<file path="config.mk">
export PLATFORM = ihp-sg13g2
export DESIGN_NAME = pair_pack_ctrl
export DESIGN_NICKNAME = d
export VERILOG_FILES = /design/src/rtl/pair_pack_ctrl.sv
export SDC_FILE = /design/constraint.sdc
export NUM_CORES = 1
export LEC_CHECK = 0
export ABC_AREA = 1
export BUFFER_PORTS_ARGS = -buffer_cell sg13g2_buf_2
export CELL_PAD_IN_SITES_DETAIL_PLACEMENT = 0
export CELL_PAD_IN_SITES_GLOBAL_PLACEMENT = 2
export CORE_MARGIN = 20
export CORE_UTILIZATION = 33
export DETAILED_ROUTE_END_ITERATION = 16
export PLACE_DENSITY = 0.85
export SLEW_MARGIN = 10
export SYNTH_ARGS = -nofsm -noshare
export SYNTH_HDL_FRONTEND = slang
export SYNTH_SLANG_ARGS = --single-unit
</file>
<file path="constraint.sdc">
create_clock -name clk -period 1.7 [get_ports clk]
set_clock_uncertainty 0.2 [all_clocks]
set_input_delay 0.085 -clock clk [delete_from_list [all_inputs] [get_ports clk]]
set_output_delay 0.085 -clock clk [all_outputs]
set_load 0.1 [all_outputs]
</file>
<file path="src/rtl/pair_pack_ctrl.sv">
// pair_pack_ctrl: collects two half-vector beats into one full vector.
// The first beat goes to the low half and the second to the high half.
// A flush emits a single pending half with its high half zero-filled.
// The controller also counts the full vectors handed downstream.
module pair_pack_ctrl #(
  parameter int no_of_units   = 8,
  parameter int element_width = 32,
  parameter int cnt_width     = 16
) (
  input  logic                                          clk,
  input  logic                                          rst_n,
  input  logic [element_width*(no_of_units/2)-1:0]      in_data,
  input  logic                                          in_valid,
  output logic                                          in_ready,
  input  logic                                          flush,
  output logic [2*element_width*(no_of_units/2)-1:0]    out_data,
  output logic                                          out_valid,
  input  logic                                          out_ready,
  output logic                                          out_partial,
  output logic                                          sel,
  output logic [cnt_width-1:0]                          vec_count
);

  localparam int NH = no_of_units / 2;
  localparam int HW = element_width * NH;

  typedef enum logic [1:0] {
    ST_LOW  = 2'd0,
    ST_HIGH = 2'd1,
    ST_FULL = 2'd2
  } state_t;

  state_t               state_reg, state_next;
  logic                 partial_reg, partial_next;
  logic [cnt_width-1:0] vec_count_reg;

  logic acc, hs;
  logic load_low, load_high, clear_high;

  // A held vector can only make room for a new beat in the cycle it leaves.
  // Gating with rst_n keeps the controller from accepting beats during reset.
  assign in_ready    = rst_n & ((state_reg == ST_FULL) ? out_ready : 1'b1);
  assign out_valid   = (state_reg == ST_FULL);
  assign sel         = (state_reg == ST_HIGH);
  assign out_partial = partial_reg;
  assign vec_count   = vec_count_reg;

  assign acc = in_valid & in_ready;
  assign hs  = out_valid & out_ready;

  // State register and partial flag.
  always_ff @(posedge clk or negedge rst_n) begin
    if (!rst_n) begin
      state_reg   <= ST_LOW;
      partial_reg <= 1'b0;
    end else begin
      state_reg   <= state_next;
      partial_reg <= partial_next;
    end
  end

  // Next-state and assembly-register write strobes.
  always_comb begin
    state_next   = state_reg;
    partial_next = partial_reg;
    load_low     = 1'b0;
    load_high    = 1'b0;
    clear_high   = 1'b0;
    case (state_reg)
      ST_LOW: begin
        // A flush with no pending half has nothing to emit.
        if (acc) begin
          load_low   = 1'b1;
          clear_high = 1'b1;
          state_next = ST_HIGH;
        end
      end
      ST_HIGH: begin
        // A real beat takes priority over a flush in the same cycle.
        if (acc) begin
          load_high    = 1'b1;
          partial_next = 1'b0;
          state_next   = ST_FULL;
        end else if (flush) begin
          partial_next = 1'b1;
          state_next   = ST_FULL;
        end
      end
      ST_FULL: begin
        if (hs) begin
          partial_next = 1'b0;
          if (acc) begin
            load_low   = 1'b1;
            clear_high = 1'b1;
            state_next = ST_HIGH;
          end else begin
            state_next = ST_LOW;
          end
        end
      end
      default: begin
        state_next   = ST_LOW;
        partial_next = 1'b0;
      end
    endcase
  end

  // Per-element lanes of the assembly register. The low lanes take the first
  // beat. The high lanes take the second beat, or are zeroed when a new
  // vector starts so that a later flush emits zero fill.
  genvar gi;
  generate
    for (gi = 0; gi < NH; gi++) begin : g_lane
      logic [element_width-1:0] lo_reg;
      logic [element_width-1:0] hi_reg;

      // Low-half lane capture.
      always_ff @(posedge clk or negedge rst_n) begin
        if (!rst_n) begin
          lo_reg <= '0;
        end else if (load_low) begin
          lo_reg <= in_data[gi*element_width +: element_width];
        end
      end

      // High-half lane capture, cleared at the start of each vector.
      always_ff @(posedge clk or negedge rst_n) begin
        if (!rst_n) begin
          hi_reg <= '0;
        end else if (load_high) begin
          hi_reg <= in_data[gi*element_width +: element_width];
        end else if (clear_high) begin
          hi_reg <= '0;
        end
      end

      assign out_data[gi*element_width +: element_width]      = lo_reg;
      assign out_data[HW + gi*element_width +: element_width] = hi_reg;
    end
  endgenerate

  // Count of handed-off vectors, wrapping naturally at the counter width.
  always_ff @(posedge clk or negedge rst_n) begin
    if (!rst_n) begin
      vec_count_reg <= '0;
    end else if (hs) begin
      vec_count_reg <= vec_count_reg + cnt_width'(1);
    end
  end

endmodule

</file>
<file path="ihp-sg13g2_excerpts/config.mk">
# From ihp-sg13g2/config.mk (excerpt)
# A value set with ?= is a default, which the design's own settings replace.
export DONT_USE_CELLS += \
sg13g2_lgcp_1 \
sg13g2_sighold \
sg13g2_slgcp_1 \
sg13g2_dfrbp_2
export IO_PLACER_V ?= Metal2
export IO_PLACER_H ?= Metal3
export CORE_MARGIN ?= 17.5
export PLACE_DENSITY ?= 0.65
export MIN_ROUTING_LAYER    ?= Metal2
export MAX_ROUTING_LAYER    ?= Metal5
</file>
<file path="ihp-sg13g2_excerpts/tech.lef">
# From ihp-sg13g2/lef/sg13g2_tech.lef (excerpt)
LAYER Metal2
  TYPE ROUTING ;
  DIRECTION VERTICAL ;
  PITCH 0.48 ;
  WIDTH 0.20 ;
END Metal2
LAYER Metal3
  TYPE ROUTING ;
  DIRECTION HORIZONTAL ;
  PITCH 0.42 ;
  WIDTH 0.20 ;
END Metal3
LAYER Metal4
  TYPE ROUTING ;
  DIRECTION VERTICAL ;
  PITCH 0.48 ;
  WIDTH 0.20 ;
END Metal4
LAYER Metal5
  TYPE ROUTING ;
  DIRECTION HORIZONTAL ;
  PITCH 0.42 ;
  WIDTH 0.20 ;
END Metal5
# From ihp-sg13g2/lef/sg13g2_stdcell.lef (excerpt)
SITE CoreSite
  CLASS CORE ;
  SIZE 0.48 BY 3.78 ;
END CoreSite
</file>
<file path="ihp-sg13g2_excerpts/setRC.tcl">
# From ihp-sg13g2/setRC.tcl (excerpt)
# Resistance in kohm and capacitance in pF, per um of wire. Final timing uses extracted values instead.
set_layer_rc -layer Metal2 -resistance 2.53519E-03 -capacitance 1.69121E-04
set_layer_rc -layer Metal3 -resistance 1.54329E-03 -capacitance 1.82832E-04
set_layer_rc -layer Metal4 -resistance 6.31424E-04 -capacitance 1.66454E-04
set_layer_rc -layer Metal5 -resistance 6.84051E-04 -capacitance 8.57431E-05
set_wire_rc -signal -resistance 2.07259E-03 -capacitance 1.73072E-04
set_wire_rc -clock -resistance 2.48603E-03 -capacitance 1.44812E-04
</file>
<file path="ihp-sg13g2_excerpts/cells.lib">
/* Parts of the Liberty data used for synthesis and timing (excerpt, values as in the source).
   Cells: for some kinds of gate, the type with the most instances after synthesis of run 1. It also
   covers part of the worst setup path after layout of run 1. Delay tables are given for some arcs
   of that path, cut to the rows and columns near its slews and loads. Everything else is left out.
   */
/* ihp-sg13g2/lib/sg13g2_stdcell_typ_1p20V_25C.lib */
library (sg13g2_stdcell_typ_1p20V_25C) {
  delay_model : table_lookup;
  capacitive_load_unit (1,pf);
  leakage_power_unit : "1pW";
  time_unit : "1ns";
  voltage_unit : "1V";
  nom_temperature : 25;
  nom_voltage : 1.2;
  operating_conditions (sg13g2_stdcell_typ_1p20V_25C) {
    process : 1;
    temperature : 25;
    voltage : 1.2;
  }
  lu_table_template (TIMING_DELAY_7x7ds1) {
    variable_1 : input_net_transition;
    variable_2 : total_output_net_capacitance;
  }
  cell (sg13g2_a21oi_1) {
    area : 9.072;
    cell_leakage_power : 114.477;
    pin (Y) {
      direction : "output";
      function : "!((A1*A2)+B1)";
      max_capacitance : 0.3;
      timing () {
        related_pin : "A1";
        timing_sense : negative_unate;
        timing_type : combinational;
        cell_fall (TIMING_DELAY_7x7ds1) {
          index_1 ("0.0186, 0.0966");
          index_2 ("0.001, 0.0234");
          values ( \
            "0.0394872, 0.134277", \
            "0.0686326, 0.176287" \
          );
        }
      }
    }
    pin (A1) {
      direction : "input";
      capacitance : 0.00301392;
      rise_capacitance : 0.00298592;
      fall_capacitance : 0.00304192;
    }
    pin (A2) {
      direction : "input";
      capacitance : 0.00304949;
      rise_capacitance : 0.00309582;
      fall_capacitance : 0.00300316;
    }
    pin (B1) {
      direction : "input";
      capacitance : 0.00287829;
      rise_capacitance : 0.0029488;
      fall_capacitance : 0.00280779;
    }
  }
  cell (sg13g2_dfrbpq_1) {
    area : 48.9888;
    cell_leakage_power : 510.516;
    pin (Q) {
      direction : "output";
      function : "IQ";
      max_capacitance : 0.3;
      timing () {
        related_pin : "CLK";
        timing_sense : non_unate;
        timing_type : rising_edge;
        cell_fall (TIMING_DELAY_7x7ds1) {
          index_1 ("0.0186, 0.0966, 0.174");
          index_2 ("0.001, 0.0234, 0.039");
          values ( \
            "0.154285, 0.209118, 0.243731", \
            "0.191894, 0.246853, 0.281603", \
            "0.217177, 0.272107, 0.306819" \
          );
        }
      }
    }
    pin (CLK) {
      direction : "input";
      capacitance : 0.00276968;
      rise_capacitance : 0.00296935;
      fall_capacitance : 0.00253673;
    }
    pin (D) {
      direction : "input";
      capacitance : 0.00141962;
      rise_capacitance : 0.00140953;
      fall_capacitance : 0.00142972;
    }
    pin (RESET_B) {
      direction : "input";
      capacitance : 0.00508666;
      rise_capacitance : 0.00509659;
      fall_capacitance : 0.00507838;
    }
    ff (IQ,IQN) {
      clear : "RESET_B'";
      clocked_on : "CLK";
      next_state : "D";
    }
  }
  cell (sg13g2_dlygate4sd3_1) {
    area : 16.3296;
    pin (X) {
      direction : "output";
      function : "A";
      max_capacitance : 0.3;
      timing () {
        related_pin : "A";
        timing_sense : positive_unate;
        timing_type : combinational;
        cell_fall (TIMING_DELAY_7x7ds1) {
          index_1 ("0.0186, 0.0966, 0.174");
          index_2 ("0.001, 0.0234, 0.039");
          values ( \
            "0.35893, 0.437052, 0.476526", \
            "0.402075, 0.480173, 0.51913", \
            "0.438218, 0.516379, 0.555918" \
          );
        }
      }
    }
    pin (A) {
      direction : "input";
      capacitance : 0.00150175;
      rise_capacitance : 0.00148316;
      fall_capacitance : 0.00152035;
    }
  }
  cell (sg13g2_inv_1) {
    area : 5.4432;
    cell_leakage_power : 63.0032;
    pin (Y) {
      direction : "output";
      function : "!(A)";
      max_capacitance : 0.3;
    }
    pin (A) {
      direction : "input";
      capacitance : 0.00286745;
      rise_capacitance : 0.0029192;
      fall_capacitance : 0.00281571;
    }
  }
  cell (sg13g2_inv_4) {
    area : 10.8864;
    pin (Y) {
      direction : "output";
      function : "!(A)";
      max_capacitance : 1.2;
      timing () {
        related_pin : "A";
        timing_sense : negative_unate;
        timing_type : combinational;
        cell_rise (TIMING_DELAY_7x7ds1) {
          index_1 ("0.0186, 0.0966");
          index_2 ("0.001, 0.0936");
          values ( \
            "0.01671, 0.0844096", \
            "0.031066, 0.126824" \
          );
        }
      }
    }
    pin (A) {
      direction : "input";
      capacitance : 0.0112211;
      rise_capacitance : 0.0114223;
      fall_capacitance : 0.0110198;
    }
  }
  cell (sg13g2_nand2_1) {
    area : 7.2576;
    cell_leakage_power : 81.2456;
    pin (Y) {
      direction : "output";
      function : "!(A*B)";
      max_capacitance : 0.3;
    }
    pin (A) {
      direction : "input";
      capacitance : 0.00288593;
      rise_capacitance : 0.00292764;
      fall_capacitance : 0.00284422;
    }
    pin (B) {
      direction : "input";
      capacitance : 0.00297812;
      rise_capacitance : 0.00309603;
      fall_capacitance : 0.0028602;
    }
  }
  cell (sg13g2_nand2_2) {
    area : 10.8864;
    pin (Y) {
      direction : "output";
      function : "!(A*B)";
      max_capacitance : 0.6;
      timing () {
        related_pin : "A";
        timing_sense : negative_unate;
        timing_type : combinational;
        cell_fall (TIMING_DELAY_7x7ds1) {
          index_1 ("0.0186, 0.0966");
          index_2 ("0.001, 0.0468");
          values ( \
            "0.027759, 0.128487", \
            "0.0486642, 0.169885" \
          );
        }
      }
    }
    pin (A) {
      direction : "input";
      capacitance : 0.00559162;
      rise_capacitance : 0.00568422;
      fall_capacitance : 0.00549903;
    }
    pin (B) {
      direction : "input";
      capacitance : 0.00571313;
      rise_capacitance : 0.00595231;
      fall_capacitance : 0.00547395;
    }
  }
  cell (sg13g2_nor2_1) {
    area : 7.2576;
    cell_leakage_power : 82.9235;
    pin (Y) {
      direction : "output";
      function : "!(A+B)";
      max_capacitance : 0.3;
      timing () {
        related_pin : "B";
        timing_sense : negative_unate;
        timing_type : combinational;
        cell_rise (TIMING_DELAY_7x7ds1) {
          index_1 ("0.0186, 0.0966");
          index_2 ("0.001, 0.0234");
          values ( \
            "0.0354437, 0.167884", \
            "0.0583183, 0.203188" \
          );
        }
      }
    }
    pin (A) {
      direction : "input";
      capacitance : 0.00304068;
      rise_capacitance : 0.00301218;
      fall_capacitance : 0.00306918;
    }
    pin (B) {
      direction : "input";
      capacitance : 0.00291906;
      rise_capacitance : 0.00299277;
      fall_capacitance : 0.00284534;
    }
  }
  cell (sg13g2_o21ai_1) {
    area : 9.072;
    pin (Y) {
      direction : "output";
      function : "!((A1+A2)*B1)";
      max_capacitance : 0.3;
      timing () {
        related_pin : "A2";
        timing_sense : negative_unate;
        timing_type : combinational;
        cell_fall (TIMING_DELAY_7x7ds1) {
          index_1 ("0.0966, 0.174, 0.3294");
          index_2 ("0.001, 0.0234");
          values ( \
            "0.0625656, 0.168741", \
            "0.0752713, 0.197652", \
            "0.0903018, 0.244209" \
          );
        }
      }
    }
    pin (A1) {
      direction : "input";
      capacitance : 0.00337155;
      rise_capacitance : 0.00346418;
      fall_capacitance : 0.00327892;
    }
    pin (A2) {
      direction : "input";
      capacitance : 0.0033406;
      rise_capacitance : 0.00352754;
      fall_capacitance : 0.00315366;
    }
    pin (B1) {
      direction : "input";
      capacitance : 0.00320963;
      rise_capacitance : 0.00329962;
      fall_capacitance : 0.00311964;
    }
  }
}
</file>
# After elaboration in Yosys (flattened, before gate mapping)
# Index checks and enable logic that the tools add are counted.
# classes
eq_ne,5
mux,20
n_bitwise,4
reduce_logical,4
add_sub_neg,1
# op_table
op,n
$mux W32,5
$add A16 B1 Y16 const B,1
$mux W1,8
$mux W2,4
$pmux W2 S3,1
$reduce_and A3 Y1,2
$and A1 B1 Y1,3
$ne A3 B2 Y1 const B,1
$pmux W1 S3,1
$eq A2 B1 Y1 const B,1
$eq A2 B2 Y1 const B,1
$logic_not A2 Y1,1
$ne A2 B1 Y1 const B,1
$ne A2 B2 Y1 const B,1
$pmux W1 S2,1
$reduce_bool A2 Y1,1
$not A1 Y1,1
# word_totals
regBits,275
elab_cells,45
in_bits,133

# Longest topological paths before layout
# Gate-level depths: netlist of run 1.
# logic_depth
ltp_word,9
depth_mapped,12
depth_no_buf,10

# Least setup slack after synthesis of run 1
# No wires, ideal clock.
# synth_timing
path_type,reg2reg
start,reg state_reg[0]
end,reg g_lane[0].lo_reg[0]
stages_incl_launch_ff,12
path_buffers,3
setup_time_ps,125
period_less_slack_ps,2147
setup_slack_ps,-447
arrival_ps,1822
path_cell_list,dfrbpq_1 -> inv_4 -> nand2_2 -> nor2_1 -> nor2b_1 -> nand2_1 -> nor2_1 -> buf_1 -> buf_1 -> buf_1 -> nor2_1 -> a21oi_1
# synth_via
elab_chain_len,7
# synth_rtl
item,line,rtl
"start, declared",33,"state_t state_reg, state_next;"
"start signal, assigned",57,state_reg <= state_next;
$eq A2 B2 Y1 *,42,assign in_ready = rst_n & ((state_reg == ST_FULL) ? out_ready : 1'b1);
$mux W1 *,42,
$and A1 B1 Y1 *,42,
named net in_ready,14,"output logic in_ready,"
$and A1 B1 Y1 *,48,assign acc = in_valid & in_ready;
$mux W1 *,"72, 92",
$mux W1,90,if (hs) begin
$pmux W1 S2 *,69,case (state_reg)
"end signal, assigned",122,lo_reg <= in_data[gi*element_width +: element_width];
"end, declared",114,logic [element_width-1:0] lo_reg;
# Mark *: on every way through the listed nets, which the timed path passes. The rest lies on a longest branch.
# A chain may end at the register's enable or synchronous reset.

# Worst setup path in the final report of run 1
# layout_timing
start,reg state_reg[0]
end,reg state_reg[1]
# layout_via
elab_chain_len,6
# layout_rtl
item,line
$eq A2 B2 Y1,"42, 43, 69"
$mux W1,42
$and A1 B1 Y1,42
$and A1 B1 Y1,48
"$ne A3 B2 Y1 (no line), or another cell as far along",n/a
$reduce_and A3 Y1 (no line) / $pmux W2 S3 (equally long branches),n/a
# Several ways; a longest one is shown, not always the timed one.

# Cells and area after synthesis of run 1, for the excerpt's cell types
# synth_cells_by_type
lib_cell,n,total_area_um2
dfrbpq_1,275,13471.9
inv_1,144,783.8
nor2_1,139,1008.8
nand2_1,134,972.5
a21oi_1,133,1206.6
o21ai_1,130,1179.4
inv_4,1,10.9
nand2_2,1,10.9
other types (10),86,763.9
all cells,1043,19408.6

# Worst setup path after layout of run 1, arc by arc
# Extracted parasitics: loads include the wires, and delays are computed at the effective capacitance, not at the whole load.
# layout_launch
path_type,reg2reg
launch_clock_arrival_ns,0.2979
# layout_path_arcs
lib_cell,pins,edge_in_out,input_wire_delay_ns,in_slew_ns,load_cap_pF,arc_delay_ns
dfrbpq_1,CLK to Q,rise to fall,0.0000,0.0245,0.0271,0.2200
inv_4,A to Y,fall to rise,0.0001,0.0886,0.0132,0.0418
nand2_2,A to Y,rise to fall,0.0001,0.0325,0.0200,0.0746
nor2_1,B to Y,fall to rise,0.0001,0.0755,0.0096,0.1061
nor2b_2,A to Y,rise to fall,0.0000,0.1041,0.0102,0.0574
nand2_2,B to Y,fall to rise,0.0001,0.0377,0.0228,0.0638
a21oi_1,A1 to Y,rise to fall,0.0003,0.0601,0.0093,0.0924
nor3_1,C to Y,fall to rise,0.0000,0.0757,0.0103,0.1576
o21ai_1,A2 to Y,rise to fall,0.0001,0.1648,0.0029,0.0838
dlygate4sd3_1,A to X,fall to fall,0.0000,0.0454,0.0040,0.3844
# layout_capture
arrival_ns,1.5807
required_time_ns,1.6835
setup_slack_ns,0.1028

==> qor.txt, run 1 <==
minimum clock period - 1.60 ns
library cells used by synthesis - 18
# IOs - 409
first-pass GRT wire length - 78,500 um
H-tree depth - 3
Final #Nets - 1,859
worst skew pair latency - 0.30 ns
Avg Synthesized Cell Area - 18.6 sq um
Final Slew Violations - 0
power share of the combinational group - 0.433
Critical Path Stages - 9
DP HPWL - 42,700 um
Rel. slew slack - 0.898
Starting Density - 0.337
CP Cell Sequence - inv_4 > nand2_2 > nor2_1 > nor2b_2 > nand2_2 > a21oi_1 > nor3_1 > o21ai_1 > dlygate4sd3_1
Crit Path Max Fanout - 4
most frequent cells in the layout - 433 x buf_2, 269 x dfrbpq_1, 141 x inv_1
final core occ - 0.492
Clock Path Buffers - 3
number of setup violations in the final report - 0
synthesis-to-finish area growth - 46.2%
sw power - 15.1 mW
sequential-to-total area share from yosys stat - 0.694
Critical Path End Type - register
pins over their fanout limit - 0
Syn Std Cell Area - 0.0194 sq mm
slowest CP cell - dlygate4sd3_1
Worst Path Required - 1.68 ns
MaxCap Viol Count - 0
Filler cells - 3,201
Syn Nets - 1,176
Clock Power Share - 0.170
Root Buffer - buf_8
cell family with most CP delay - simple AND/OR/NAND/NOR gates
Worst path most repeated cell - nand2_2
1st-pass router iterations - 4
crit path launch type - register
post-route worst setup slack - 0.103 ns
synthesized flop and latch total - 275
drt wl/cell - 30.9 um
Crit path largest cell delay - 0.38 ns
Synth Instances - 1,043
num rows - 63
Via Count - 9,392
WL final - 53,500 um
gr usage total - 0.0858
Syn. warnings - 1
Num CTS Buffers - 44
hold path cells - 1
status - finished, final reports clean
Max IR drop VDD - 19,000 uV
fmax - 626 MHz
WS Path Type - register to register
largest net degree at the start of global routing - 9
critical path arrival - 1.58 ns
RSZ-0062 raised after global routing - true
CTS tree - built
antenna violations before repair - 0
Worst R2R Path Depth - 9
Hold Vio Cnt, Final - 0
DRC Markers - 0
first-iteration detailed-routing DRC count - 292
Die Ht - 283 um
tapcell count - 0
CP bufs+invs - 2
share of cells above drive strength 1 - 0.301
Clock Pin Slew Worst Setup and Hold Paths - 0.03 ns
Slew @ Worst Pin - 0.255 ns
setup bufs post-CTS - 0
vias in the first global route - 10,300
PwrDens - 1200 mW/mm^2
Reg power frac - 0.396
fin cells - 1,730
HP Class - register to register
Worst R2R Start - state_reg[0]
Cells after DPL - 1,547
Routed Antenna Nets - 0
leakage power - 2070 nW
Final period util - 0.940
die area - 0.0798 sq mm
Sink Count - 275
Int Pwr - 19.1 mW
number of port buffers - 408
die width - 283 um
RePlAce Congestion - 0.629
Worst Setup SP - state_reg[0]
Placement Setup Slack - -0.00358 ns
hold path startpoint - vec_count[15]
antenna diode count - 0
Remaining Overflow, GRT - 0
Via density - 5.43
Sw Ratio - 0.441
core area - 0.0576 sq mm
commonest non-fill, non-tap cell in the layout - buf_2
[per-layer routing]
metal   track usage  up-vias  wire length [um]
Metal5            0        -                10
Metal4      0.00129        2               695
Metal3        0.153       82             26400
Metal2        0.192     4414             26400
Metal1            -     4894                 -
[Yosys cell counts]
cell type / n / area, sq um
xnor2_1: 6 / 87.1
a21oi_1: 133 / 1210
nand4_1: 3 / 32.7
nand2_1: 134 / 973
inv_4: 1 / 10.9
dfrbpq_1: 275 / 13500
buf_1: 57 / 414
xor2_1: 4 / 58.1
nor2_1: 139 / 1010
nand3_1: 3 / 27.2
o21ai_1: 130 / 1180
nor2_2: 1 / 10.9
nor3_2: 3 / 49.0
nor2b_1: 5 / 45.4
inv_1: 144 / 784
nand2_2: 1 / 10.9
a21o_1: 1 / 12.7
nor3_1: 3 / 27.2
[cell families after synthesis]
kind of cell              after synthesis  share of synthesized area
buffers and inverters                 202                     0.0623
DFF                                   275                      0.694
and+or+nand+nor                       292                      0.113
AOI/OAI and AO/OA                     264                      0.124
xor gates and xnor gates               10                    0.00748
[power groups by stage]
stage | clock network (mW) | registers [mW] | logic, mW
floorplan | 0 | 22.8 | 1.72
global placement | 0 | 13.6 | 14.6
detailed placement | 0 | 13.6 | 14.6
CTS | 5.89 | 13.6 | 14.8
global route | 6.12 | 13.8 | 15.4
finish | 5.82 | 13.5 | 14.8
[area by class of cell]
| cell class | count | area (sq um) | share of cell area |
|---|---|---|---|
| Multi-Input combinational cell | 566 | 4760 | 0.168 |
| Inverter | 145 | 804 | 0.0283 |
| Clock buffer | 50 | 2070 | 0.0730 |
| Sequential cell | 275 | 13500 | 0.475 |
| Timing Repair Buffer | 694 | 7250 | 0.256 |
[metrics by stage]
stage	setup TNS, ns	hold slack, ns	total power, mW	instance area (sq um)
2_1_floorplan	-3.72	-0.0180	24.5	19500
3_3_place_gp	0	0.0669	28.1	24100
3_5_place_dp	-0.0102	0.0714	28.2	24100
4_1_cts	0	0.0794	34.3	28300
5_1_grt	-0.0129	0.0872	35.2	28400
6_report	0	0.0751	34.2	28400
[repair_timing]
item	in CTS	in global routing
gates resized for setup	0	13
endpoints found under the setup margin	0	112
hold endpoints to repair	267	0
hold buffers	133	0
[path summary, 6_finish.rpt]
| kind | endpoint | slack (ns) |
|---|---|---|
| hold / removal | vec_count[15] | 0.08 |
| setup / recovery | state_reg[1] | 0.10 |
| min in group asynchronous | g_lane[1].lo_reg[3] | 0.35 |
| max in group asynchronous | g_lane[0].lo_reg[1] | 0.16 |
| setup reg to reg | state_reg[1] | 0.10 |
| hold reg to reg | vec_count[15] | 0.08 |
(Power assumes the default switching activity.)
==> inputs of run 2 (changes only) <==
- BUFFER_PORTS_ARGS: -buffer_cell sg13g2_buf_2 -> -buffer_cell sg13g2_buf_4
==> run 2 against run 1 <==
Global-route usage up 0.31 points. Count of clock-buffer cells in the layout unchanged. Worst hold slack better by 0.0057 ns. Via count up 0.62%. Die area unchanged.
==> qor.txt, run 2 (synthesis gave the netlist of run 1 again) <==
CP bufs+invs - 5
slowest CP cell - dfrbpq_1
r2r setup slk - 0.06 ns
antenna violations before repair - 0
number of port buffers - 408
gr usage total - 0.0888
first-iteration detailed-routing DRC count - 319
Max IR drop VDD - 13,000 uV
Slew @ Worst Pin - 0.242 ns
cell family with most CP delay - buffers and inverters
Clock Path Buffers - 3
Worst path most repeated cell - nor2_1
critical path endpoint - g_lane[2].lo_reg[8]
share of cells above drive strength 1 - 0.301
Worst Setup SP - state_reg[0]
Power Total - 35.7 mW
Metal4 WL - 615 um
leakage power - 1990 nW
WS Path Type - register to register
Worst Path Required - 1.68 ns
vias in the first global route - 10,500
Die Ht - 283 um
sw power - 15.3 mW
critical path arrival - 1.61 ns
CTS tree - built
synthesis-to-finish area growth - 58.2%
Clock Pin Slew Worst Setup and Hold Paths - 0.03 ns
fin cells - 1,736
crit path launch type - register
Hold Vio Cnt, Final - 0
worst skew pair latency - 0.30 ns
largest net degree at the start of global routing - 9
Routed Antenna Nets - 0
# IOs - 409
tapcell count - 0
first-pass GRT wire length - 81,300 um
1st-pass router iterations - 4
DRC Markers - 0
wl on Metal2 - 27,300 um
fmax - 611 MHz
commonest non-fill, non-tap cell in the layout - buf_4
Worst R2R Start - state_reg[0]
CP Cell Sequence - inv_4 > nand2_2 > nor2_1 > nor2b_2 > nand2_2 > nor2_1 > buf_8 > buf_8 > buf_2 > buf_2 > nor2_1 > a21oi_1
Cells after DPL - 1,552
PwrDens - 1160 mW/mm^2
DP HPWL - 44,300 um
Via Count - 9,450
Final #Nets - 1,865
Starting Density - 0.337
Sink Count - 275
MaxCap Viol Count - 0
num rows - 63
number of setup violations in the final report - 0
die width - 283 um
power share of the combinational group - 0.456
minimum clock period - 1.64 ns
Critical Path Stages - 12
hold path cells - 1
H-tree depth - 3
WL final - 54,700 um
Clock Power Share - 0.163
Worst R2R Path Depth - 12
pins over their fanout limit - 0
drt wl/cell - 31.5 um
RePlAce Congestion - 0.619
Crit Path Max Fanout - 8
Int Pwr - 20.5 mW
HP Class - register to register
Critical Path End Type - register
Sw Ratio - 0.427
core area - 0.0576 sq mm
Final Slew Violations - 0
status - finished, final reports clean
Rel. slew slack - 0.903
Crit path largest cell delay - 0.23 ns
Final period util - 0.963
antenna diode count - 0
Metal3 wire length - 26,800 um
RSZ-0062 raised after global routing - true
die area - 0.0798 sq mm
Reg power frac - 0.381
most frequent cells in the layout - 411 x buf_4, 269 x dfrbpq_1, 141 x inv_1
reg-to-reg critical path endpoint - g_lane[2].lo_reg[8]
Root Buffer - buf_8
Remaining Overflow, GRT - 0
Num CTS Buffers - 44
Via density - 5.44
==> run 2: through the flow <==
stage / setup slack [ns] / TNS [ns] / util / hold WS (ns) / instance area [sq um]
after floorplan: -0.0297 / -3.72 / - / -0.0180 / 19500
after global placement: 0.127 / 0 / 0.458 / 0.0679 / 26400
after detailed placement: -0.167 / -0.667 / 0.459 / 0.0739 / 26400
after CTS: 0.0425 / 0 / 0.532 / 0.0844 / 30700
after global routing: -0.0151 / -0.0499 / 0.533 / 0.0986 / 30700
final: 0.0634 / 0 / 0.533 / 0.0808 / 30700
==> run 2: layout make-up <==
class	count	area, sq um
clock buffers	50	2070
fillers	3010	26900
inverters	145	800
multi-input cells	566	4750
flip-flops and latches	275	13500
repair buffers	700	9600
==> run 2: worst register-to-register path: stages (launching register included) <==
cell and delay [ns]:
dfrbpq_1 0.23, inv_4 0.05, nand2_2 0.05, nor2_1 0.06, nor2b_2 0.08, nand2_2 0.08, nor2_1 0.14, buf_8 0.14
buf_8 0.09, buf_2 0.14, buf_2 0.15, nor2_1 0.06, a21oi_1 0.06
==> run 2: worst min-delay path by stage <==
stage	from	end	slack [ns]
after detailed placement	in_data[20]	g_lane[0].lo_reg[20]	0.07
after CTS	vec_count[15]	vec_count[15]	0.08
after floorplan	rst_n	g_lane[0].hi_reg[0]	-0.02
after global routing	vec_count[15]	vec_count[15]	0.1
after global placement	in_data[24]	g_lane[0].lo_reg[24]	0.07
final	vec_count[15]	vec_count[15]	0.08
==> run 2: per-layer routing <==
layer	GRT usage	share of wire	up-vias
Metal1	-	-	4903
Metal3	0.157	0.49	76
Metal2	0.201	0.50	4471
Metal5	0	0	-
Metal4	0.00150	0.011	0
==> run 2: timing repair <==
item,CTS,global route
endpoints found under the setup margin,5,66
gates resized for setup,2,11
hold buffers,133,0
pin swaps,0,2
hold endpoints to repair,276,0
setup buffers,0,2
==> run 2: power groups by stage <==
stage | clock, mW | sequential (mW) | combinational [mW]
after global routing | 6.12 | 13.9 | 16.9
after CTS | 5.89 | 13.6 | 16.4
after detailed placement | 0 | 13.7 | 16.1
after floorplan | 0 | 22.8 | 1.72
after global placement | 0 | 13.6 | 16.1
final | 5.81 | 13.6 | 16.3
==> inputs of run 3 (changes only) <==
==> constraint.sdc (replaced) <==
create_clock -name clk -period 1.8 [get_ports clk]
set_clock_uncertainty 0.2 [all_clocks]
set_input_delay 0.09 -clock clk [delete_from_list [all_inputs] [get_ports clk]]
set_output_delay 0.09 -clock clk [all_outputs]
set_load 0.005 [all_outputs]
==> run 3 against run 2 <==
Wire length fell by 1.6%. Non-clock buffer count fell by 4. First-iteration DRC count rose by 19%. Sequential cell count did not move. Sequential power fell by 6%. Die area did not move. Critical endpoint is now g_lane[1].hi_reg[19]. Critical path type unchanged. Global-route usage fell by 0.22 points.
==> qor.txt, run 3 (synthesis gave the netlist of run 1 again) <==
Starting Density - 0.337
HP Class - register to register
RePlAce Congestion - 0.614
crit path launch type - register
WL final - 53,800 um
Worst Path Required - 1.77 ns
Die Ht - 283 um
DP HPWL - 42,900 um
die width - 283 um
fmax - 597 MHz
r2r setup slk - 0.12 ns
Remaining Overflow, GRT - 0
Power Total - 24.6 mW
first-iteration detailed-routing DRC count - 381
status - finished, final reports clean
CTS tree - built
RSZ-0062 raised after global routing - true
Final period util - 0.931
die area - 0.0798 sq mm
Routed Antenna Nets - 0
H-tree depth - 3
PwrDens - 801 mW/mm^2
final core occ - 0.533
pins over their fanout limit - 0
minimum clock period - 1.68 ns
MaxCap Viol Count - 0
Rel. slew slack - 0.899
gr usage total - 0.0867
1st-pass router iterations - 5
Design Area, Final - 0.0307 sq mm
Filler cells - 3,009
Final Slew Violations - 0
num rows - 63
antenna diode count - 0
Cell Area, Placed - 0.0264 sq mm
leakage power - 1990 nW
Placement Setup Slack - 0.0461 ns
Num CTS Buffers - 44
core area - 0.0576 sq mm
WS Path Type - register to register
post-route worst setup slack - 0.125 ns
tapcell count - 0
final setup TNS - 0 ns
Slew @ Worst Pin - 0.254 ns
synthesis-to-finish area growth - 58.3%
critical path arrival - 1.65 ns
CP Cell Sequence - inv_4 > nand2_2 > nor2_1 > nor2b_1 > nand2_1 > buf_1 > nor2_1 > nor2_1 > buf_8 > buf_8 > buf_1 > nand2_1 > o21ai_1
Final #Nets - 1,861
antenna violations before repair - 0
Sink Count - 275
Worst path most repeated cell - nor2_1
commonest non-fill, non-tap cell in the layout - buf_4
Critical Path End Type - register
DRC Markers - 0
most frequent cells in the layout - 417 x buf_4, 275 x dfrbpq_1, 143 x inv_1
number of setup violations in the final report - 0
# IOs - 409
drt wl/cell - 31.1 um
Max IR drop VDD - 9920 uV
number of port buffers - 408
Crit path largest cell delay - 0.21 ns
vias in the first global route - 10,100
Via Count - 9,299
Hold Vio Cnt, Final - 0
largest net degree at the start of global routing - 9
Crit Path Max Fanout - 8
slowest CP cell - dfrbpq_1
worst skew pair latency - 0.31 ns
Clock Path Buffers - 3
Via density - 5.37
Clock Pin Slew Worst Setup and Hold Paths - 0.03 ns
share of cells above drive strength 1 - 0.297
Root Buffer - buf_8
first-pass GRT wire length - 79,200 um
run 3: cell count changes in the layout (fill, tap and decap cells not counted), sizes merged:
cell  delta
buf      -4
run 3: layer usage:
layer | track usage | wire (um) | vias to the layer above
Metal4 | 0.00102 | 455 | 0
Metal3 | 0.155 | 27000 | 72
Metal2 | 0.194 | 26400 | 4317
Metal5 | 0 | 0 | -
Metal1 | - | - | 4910
run 3: repair_timing:
action / 4_1_cts / 5_1_grt
endpoints found under the setup margin: 0 / 124
setup buffers: 0 / 3
gates resized for setup: 0 / 8
hold endpoints to repair: 268 / 0
hold buffers: 133 / 0
run 3: area by class of cell:
class                      count  area [sq um]  share of cell area
sequential                   275         13500               0.438
clock buffer                  50          2070              0.0674
inverter                     145           797              0.0259
multi-input combinational    566          4730               0.154
timing repair buffer         696          9650               0.314
run 3: through the flow:
step	cells	hold slack, ns
after floorplan	1043	-0.0130
after global placement	1545	0.0724
after detailed placement	1546	0.0748
after CTS	1729	0.0820
after global routing	1732	0.0886
final	1732	0.0779
run 3: worst max-delay path, delay by kind of cell, from the launching register on:
family | cells | cell delay [ns]
simple gates | 7 | 0.60
flops | 1 | 0.21
buf+inv | 5 | 0.51
compound gates | 1 | 0.05
run 3: path summary, 6_finish.rpt:
| kind | end | startpoint | cells past startpoint |
|---|---|---|---|
| max | g_lane[1].hi_reg[19] | state_reg[0] | 13 |
| min | vec_count[15] | vec_count[15] | 1 |
| max reg2reg | g_lane[1].hi_reg[19] | state_reg[0] | 13 |
| min reg2reg | vec_count[15] | vec_count[15] | 1 |
| max in group asynchronous | g_lane[0].lo_reg[2] | rst_n | 6 |
| min in group asynchronous | g_lane[2].hi_reg[22] | rst_n | 3 |
run 3: where the power goes:
group          switching [mW]  internal [mW]
clock network            1.84           3.66
registers                1.03           11.8
logic                    2.61           3.66
